### src/rtl/vga_timing_gen.sv
// Raster timing generator: DrawX/DrawY counters with registered sync/blank decode, 640x480@60 by default.
// Optional macro VGA_SYNC_ALIGN_EN delays hs/vs/blank one cycle to line up with registered sprite colour.
module vga_timing_gen #(
   parameter int H_VISIBLE = 640,
   parameter int H_FRONT   = 16,
   parameter int H_SYNC    = 96,
   parameter int H_BACK    = 48,
   parameter int V_VISIBLE = 480,
   parameter int V_FRONT   = 10,
   parameter int V_SYNC    = 2,
   parameter int V_BACK    = 33
) (
   input  logic       vga_clk,
   input  logic       reset_n,
   output logic [9:0] DrawX,
   output logic [9:0] DrawY,
   output logic       blank,
   output logic       hs,
   output logic       vs,
   output logic       frame_start,
   output logic       line_start
);

   localparam int H_TOTAL = H_VISIBLE + H_FRONT + H_SYNC + H_BACK;
   localparam int V_TOTAL = V_VISIBLE + V_FRONT + V_SYNC + V_BACK;

   localparam logic [9:0]  H_LAST = 10'(H_TOTAL - 1);
   localparam logic [9:0]  V_LAST = 10'(V_TOTAL - 1);
   // 11-bit bounds so a sync window ending exactly at 1024 still compares correctly
   localparam logic [10:0] H_VIS  = 11'(H_VISIBLE);
   localparam logic [10:0] V_VIS  = 11'(V_VISIBLE);
   localparam logic [10:0] HS_BEG = 11'(H_VISIBLE + H_FRONT);
   localparam logic [10:0] HS_END = 11'(H_VISIBLE + H_FRONT + H_SYNC);
   localparam logic [10:0] VS_BEG = 11'(V_VISIBLE + V_FRONT);
   localparam logic [10:0] VS_END = 11'(V_VISIBLE + V_FRONT + V_SYNC);

   generate
      if (H_TOTAL > 1024 || V_TOTAL > 1024) begin : g_bad_timing
         $error("vga_timing_gen: H_TOTAL/V_TOTAL exceed 10-bit counter range");
      end
   endgenerate

   logic [9:0]  x_nxt;
   logic [9:0]  y_nxt;
   logic [10:0] x_ext;
   logic [10:0] y_ext;
   logic        hs_r;
   logic        vs_r;
   logic        blank_r;

   always_comb begin
      x_nxt = DrawX + 10'd1;
      y_nxt = DrawY;
      if (DrawX == H_LAST) begin
         x_nxt = '0;
         if (DrawY == V_LAST) y_nxt = '0;
         else                 y_nxt = DrawY + 10'd1;
      end
      x_ext = {1'b0, x_nxt};
      y_ext = {1'b0, y_nxt};
   end

   // Decode from the next counter values so outputs line up with the counters they accompany
   always_ff @(posedge vga_clk) begin
      if (!reset_n) begin
         DrawX       <= '0;
         DrawY       <= '0;
         hs_r        <= 1'b1;
         vs_r        <= 1'b1;
         blank_r     <= 1'b0;
         frame_start <= 1'b0;
         line_start  <= 1'b0;
      end else begin
         DrawX       <= x_nxt;
         DrawY       <= y_nxt;
         hs_r        <= !((x_ext >= HS_BEG) && (x_ext < HS_END));
         vs_r        <= !((y_ext >= VS_BEG) && (y_ext < VS_END));
         blank_r     <= (x_ext < H_VIS) && (y_ext < V_VIS);
         frame_start <= (x_nxt == 10'd0) && (y_nxt == 10'd0);
         line_start  <= (x_nxt == 10'd0);
      end
   end

`ifdef VGA_SYNC_ALIGN_EN
   always_ff @(posedge vga_clk) begin
      if (!reset_n) begin
         hs    <= 1'b1;
         vs    <= 1'b1;
         blank <= 1'b0;
      end else begin
         hs    <= hs_r;
         vs    <= vs_r;
         blank <= blank_r;
      end
   end
`else
   assign hs    = hs_r;
   assign vs    = vs_r;
   assign blank = blank_r;
`endif

endmodule

### config.mk
export PLATFORM = ihp-sg13g2
export DESIGN_NAME = vga_timing_gen
export DESIGN_NICKNAME = d
export VERILOG_FILES = /design/src/rtl/vga_timing_gen.sv
export SDC_FILE = /design/constraint.sdc
export NUM_CORES = 1
export LEC_CHECK = 0
export BUFFER_PORTS_ARGS = -buffer_cell sg13g2_buf_2
export CAP_MARGIN = 15
export CORE_ASPECT_RATIO = 0.7
export CORE_MARGIN = 20
export CORE_UTILIZATION = 45
export DETAILED_ROUTE_END_ITERATION = 16
export HOLD_SLACK_MARGIN = 0.12
export PLACE_DENSITY = 0.79
export RECOVER_POWER = 100
export SETUP_SLACK_MARGIN = 0.02
export SYNTH_ARGS = -nofsm -noshare
export SYNTH_HDL_FRONTEND = slang
export SYNTH_SLANG_ARGS = --single-unit
### constraint.sdc
create_clock -name vga_clk -period 1.8 [get_ports vga_clk]
set_clock_uncertainty 0.1 [all_clocks]
set_input_delay 0.18 -clock vga_clk [delete_from_list [all_inputs] [get_ports vga_clk]]
set_output_delay 0.18 -clock vga_clk [all_outputs]
set_load 0.03 [all_outputs]
==> flow_summary.json, run 1 <==
{
  "netlist_instances": 150,
  "startpoint_type": "flip-flop",
  "port_buffers": 26,
  "arrival_ns": 1.51,
  "wl_per_cell_um": 21.3,
  "vias": 1177,
  "peakVddDrop_uv": 2440,
  "power_frac_comb_pct": 2.7,
  "clkTransAtPathRegs_ns": 0.05,
  "finalHoldViolCount": 0,
  "die_area_um2": 13200,
  "grt.total_usage_pct": 4.93,
  "fin_cells": 209,
  "cp-end-kind": "flip-flop",
  "yosys_warnings": 1,
  "cts_buffer_depth": 2,
  "swShare_pct": 14.5,
  "antenna_found_initial": 0,
  "ys_ff_latch": 25,
  "rsz0062_at_grt": "false",
  "diodes": 0,
  "fin_tns_setup_ns": 0,
  "grt_pass1_vias": 1227,
  "drv_fanout": 0,
  "vias_per_cell": 5.63,
  "core_region_area_um2": 5030,
  "mostFrequentLayoutCells": "buf_1, dfrbpq_1, tiehi",
  "cellPowerDensity_nw_per_um2": 346,
  "p_seq_share_pct": 74.6,
  "place.gp.congestion": 0.506,
  "synth_cell_types": 29,
  "cts.sinks": 25,
  "start_util_pct": 49.6,
  "post-dp-hpwl_um": 3580,
  "wl_um": 4450,
  "cts_tree": "done",
  "grt_pass1_wl_um": 7430,
  "clock_power_share_pct": 22.7,
  "layout_commonest_cell": "buf_1",
  "path_class": "flip-flop to flip-flop",
  "setup_violations": 0,
  "p_sw_uw": 147,
  "cts_root_buf": "buf_4",
  "taps": 0,
  "worstPathRequired_ns": 1.75,
  "drv_slew": 0,
  "outcome": "finished, final reports clean",
  "worst-path-max-fanout": 7,
  "hold_path_class": "flip-flop to flip-flop",
  "layout_setup_ws_ns": 0.236,
  "final_nets": 210,
  "die_x_um": 129,
  "drive_gt1_share_pct": 3.83,
  "drc_errors": 0,
  "synth_area_um2": 2500,
  "post-route-min-period_ns": 1.56,
  "dp.cells": 200,
  "grt-ovfl-total": 0,
  "yosysSeqAreaShare_pct": 49.1,
  "clock.fmax_mhz": 640,
  "dp_worst_setup_slack_ns": 0.261,
  "cts_setup_buffers": 0,
  "die_y_um": 102,
  "power_leakage_uw": 0.139,
  "io_pins": 27,
  "worstSkewPairLatency_ns": 0.19,
  "area_delta_synth_final_pct": 16.8,
  "cts_made_buffers": 5,
  "synth_area_per_cell_um2": 16.6,
  "grt_max_degree": 9,
  "slew_headroom_pct": 91.2,
  "p_int_uw": 864,
  "cts_resized": 0,
  "drtIter0Drc": 64,
  "ant_nets": 0,
  "finalCritPeriodShare_pct": 86.9,
  "dr.pass1.iters": 4,
  "worst_pin_slew_ns": 0.221,
  "h-tree-depth": 2,
  "rows": 15,
  "cap_violations": 0
}
[power groups by stage]
stage          Combinational [uW]  Clock [uW]  Sequential [uW]
2_1_floorplan                12.3           0              769
3_3_place_gp                 27.4           0              763
3_5_place_dp                 27.9           0              764
4_1_cts                      29.3         239              753
5_1_grt                      31.8         262              753
6_report                     27.8         229              753
[through the flow]
stage / instance area, um2 / total power, uW / util [%] / hold WS, ns
4_1_cts: 2960 / 1020 / 58.8 / 0.246
3_5_place_dp: 2860 / 792 / 56.8 / 0.231
2_1_floorplan: 2670 / 781 / - / 0.167
6_report: 2920 / 1010 / 57.9 / 0.241
3_3_place_gp: 2860 / 790 / 56.8 / 0.210
5_1_grt: 2920 / 1050 / 57.9 / 0.269
[Yosys cell counts]
| master | count | share of area (%) |
|---|---|---|
| nor2_1 | 19 | 5.5 |
| and2_1 | 4 | 1.5 |
| xnor2_1 | 6 | 3.5 |
| and4_2 | 1 | 0.65 |
| nor2_2 | 1 | 0.44 |
| buf_8 | 3 | 2.8 |
| a21o_1 | 1 | 0.51 |
| o21ai_1 | 4 | 1.5 |
| and2_2 | 1 | 0.44 |
| or4_1 | 1 | 0.58 |
| or2_1 | 1 | 0.36 |
| a22oi_1 | 1 | 0.43 |
| nand2_1 | 10 | 2.9 |
| nor4_1 | 5 | 2.2 |
| and4_1 | 6 | 3.5 |
| a221oi_1 | 2 | 1.2 |
| inv_1 | 7 | 1.5 |
| nor3_1 | 4 | 1.5 |
| nand2b_1 | 1 | 0.36 |
| nand3_1 | 15 | 5.5 |
| nand3b_1 | 1 | 0.51 |
| dfrbpq_1 | 25 | 49 |
| buf_1 | 4 | 1.2 |
| nand4_1 | 4 | 1.7 |
| and3_1 | 4 | 2.0 |
| a21oi_1 | 8 | 2.9 |
| xor2_1 | 9 | 5.2 |
| tiehi | 1 | 0.29 |
| nor2b_1 | 1 | 0.36 |
[sequential cells by signal, indices dropped and copies added (netlist names)]
| register | flops |
|---|---|
| vs | 1 |
| DrawX | 10 |
| DrawY | 10 |
| frame_start | 1 |
| line_start | 1 |
| hs | 1 |
| blank | 1 |
[logic make-up after synthesis]
kind of cell	count (synthesis)	share of synthesized area, %
AOI/OAI and AO/OA	16	6.47
and+or+nand+nor	79	29.9
xor gates and xnor gates	15	8.72
buffers and inverters	14	5.52
other	1	0.291
DFF	25	49.1
[path summary, 6_finish.rpt]
| kind | start | end | slack [ns] | cells after the start |
|---|---|---|---|---|
| min reg2reg | DrawX[0]$_SDFF_PN0_ | DrawX[0]$_SDFF_PN0_ | 0.24 | 1 |
| max | DrawX[1]$_SDFF_PN0_ | frame_start$_SDFF_PN0_ | 0.24 | 7 |
| min | DrawX[0]$_SDFF_PN0_ | DrawX[0]$_SDFF_PN0_ | 0.24 | 1 |
| max reg2reg | DrawX[1]$_SDFF_PN0_ | frame_start$_SDFF_PN0_ | 0.24 | 7 |
[worst max-delay path, stage by stage (launching register included)]
cell,delay (ns)
dfrbpq_1,0.24
and4_1,0.27
and2_2,0.17
buf_1,0.11
nand4_1,0.21
a21oi_1,0.13
nor3_1,0.05
nor4_1,0.14
[routing by layer]
metal   vias up  global-route usage, %  wire [um]
Metal4        0                      0        104
Metal5        -                      0          0
Metal1      632                      -          -
Metal3       25                   8.51       2080
Metal2      520                   11.5       2260
[cell type report]
type | count | area (um2)
clock buffer | 5 | 72.6
clock inverter | 3 | 16.3
fill | 298 | 2120
inverter | 7 | 38.1
multi-input combinational | 110 | 1130
sequential | 25 | 1220
tie | 25 | 181
timing repair buffer | 34 | 256
[repair_timing]
action / in CTS / in global routing
setup endpoints to repair: 0 / 0
hold buffers: 1 / 0
endpoints found under the hold margin: 5 / 0
(Power assumes the default switching activity.)
==> run 2, diff against run 1 <==
- PLACE_DENSITY: 0.79 -> 0.67
==> flow_summary.json, run 2 (synthesis gave the netlist of run 1 again) <==
{
  "outcome": "finished, final reports clean",
  "swShare_pct": 14.5,
  "ant_nets": 0,
  "hold_path_class": "flip-flop to flip-flop",
  "wl_um": 4280,
  "diodes": 0,
  "p_int_uw": 864,
  "drv_fanout": 0,
  "core_region_area_um2": 5030,
  "grt_pass1_wl_um": 7110,
  "rows": 15,
  "wl_metal3_um": 2040,
  "cts_buffer_depth": 2,
  "port_buffers": 26,
  "p_seq_share_pct": 74.5,
  "finalHoldViolCount": 0,
  "cts_tree": "done",
  "worst-path-max-fanout": 7,
  "area_delta_synth_final_pct": 17.1,
  "wl_metal2_um": 2180,
  "die_x_um": 129,
  "finalCritPeriodShare_pct": 88.4,
  "cellPowerDensity_nw_per_um2": 346,
  "drv_slew": 0,
  "cts.sinks": 25,
  "die_y_um": 102,
  "wl_per_cell_um": 20.4,
  "cts_root_buf": "buf_4",
  "fin_tns_setup_ns": 0,
  "post-dp-hpwl_um": 3410,
  "startpoint_type": "flip-flop",
  "dp.cells": 201,
  "grt_pass1_vias": 1210,
  "mostFrequentLayoutCells": "buf_1, dfrbpq_1, tiehi",
  "peakVddDrop_uv": 3040,
  "clkTransAtPathRegs_ns": 0.05,
  "grt_max_degree": 9,
  "reg_top3": "DrawX x10, DrawY x10",
  "vias": 1176,
  "grt-ovfl-total": 0,
  "cp_slowest_cell": "and4_1",
  "arrival_ns": 1.53,
  "start_util_pct": 49.6,
  "cts_made_buffers": 5,
  "top_layer_used": "Metal4",
  "io_pins": 27,
  "taps": 0,
  "wl_metal4_um": 58,
  "power_frac_comb_pct": 2.7,
  "power_leakage_uw": 0.138,
  "die_area_um2": 13200,
  "cp-end-kind": "flip-flop",
  "worstSkewPairLatency_ns": 0.19,
  "cap_violations": 0,
  "antenna_found_initial": 0,
  "path_class": "flip-flop to flip-flop",
  "drc_errors": 0,
  "hold_ws_ns": 0.231,
  "final_nets": 211,
  "worst_pin_slew_ns": 0.233,
  "path_cells": "and4_1, and2_2, nand4_1, nand3_1, nand4_1, nor4_1",
  "drtIter0Drc": 86,
  "cts_resized": 0,
  "setup_violations": 0,
  "dr.pass1.iters": 4,
  "vias_per_cell": 5.60,
  "clock_power_share_pct": 22.8,
  "rsz0062_at_grt": "false",
  "fin_cells": 210,
  "slew_headroom_pct": 90.7,
  "place.gp.congestion": 0.489,
  "post-route-min-period_ns": 1.59,
  "worstPathRequired_ns": 1.74,
  "timing.critical_path.mode_cell": "nand4_1",
  "drive_gt1_share_pct": 3.81,
  "clock.fmax_mhz": 628,
  "fillers": 296,
  "layout_commonest_cell": "buf_1",
  "cpPeakStageDelay_ns": 0.27,
  "p_sw_uw": 146,
  "h-tree-depth": 2,
  "grt.total_usage_pct": 4.77
}
-- run 2: cell count changes in the layout (fill, tap and decap cells not counted), sizes merged --
cell,delta
buf,+1
-- run 2: area by class of cell --
| type | instances | area [um2] | area share, % |
|---|---|---|---|
| repair buffers | 35 | 263 | 9.00 |
| tie cells | 25 | 181 | 6.21 |
| flip-flops and latches | 25 | 1220 | 41.9 |
| clock buffers | 5 | 72.6 | 2.48 |
| inverters | 7 | 38.1 | 1.30 |
| clock inverters | 3 | 16.3 | 0.559 |
| multi-input cells | 110 | 1130 | 38.5 |
-- run 2: path summary, 6_finish.rpt --
kind         slack, ns                     end                start  depth (start not counted)
max reg2reg       0.21  frame_start$_SDFF_PN0_  DrawX[1]$_SDFF_PN0_                          6
max               0.21  frame_start$_SDFF_PN0_  DrawX[1]$_SDFF_PN0_                          6
min reg2reg       0.23     DrawX[0]$_SDFF_PN0_  DrawX[0]$_SDFF_PN0_                          1
min               0.23     DrawX[0]$_SDFF_PN0_  DrawX[0]$_SDFF_PN0_                          1
-- run 2: layer usage --
layer / vias to the layer above / GRT usage (%)
Metal3: 22 / 8.18
Metal4: 0 / 0
Metal5: - / 0
Metal1: 638 / -
Metal2: 516 / 11.2
-- run 2: worst max-delay path, delay by kind of cell, from the launching register on --
family,cells,cell delay (ns)
and+or+nand+nor,6,1.12
DFF,1,0.23
-- run 2: through the flow --
| stage | utilization (%) | setup WS (ns) | area, um2 | total power [uW] |
|---|---|---|---|---|
| floorplan | - | 0.283 | 2670 | 781 |
| global placement | 56.9 | 0.283 | 2860 | 791 |
| detailed placement | 56.9 | 0.217 | 2860 | 791 |
| CTS | 59.0 | 0.208 | 2970 | 1020 |
| global route | 58.1 | 0.0413 | 2920 | 1040 |
| finish | 58.1 | 0.208 | 2920 | 1010 |
-- run 2: power by group through the flow --
stage	logic [uW]	registers [uW]	clock network, uW
6_report	27.5	753	230
5_1_grt	31.3	753	256
4_1_cts	29.5	752	239
3_5_place_dp	28.1	763	0
3_3_place_gp	28.0	763	0
2_1_floorplan	12.3	769	0
-- run 2: repair_timing --
action / in CTS / in global routing
endpoints found under the setup margin: 0 / 0
setup buffers: 0 / 0
hold buffers: 1 / 0
endpoints found under the hold margin: 5 / 0
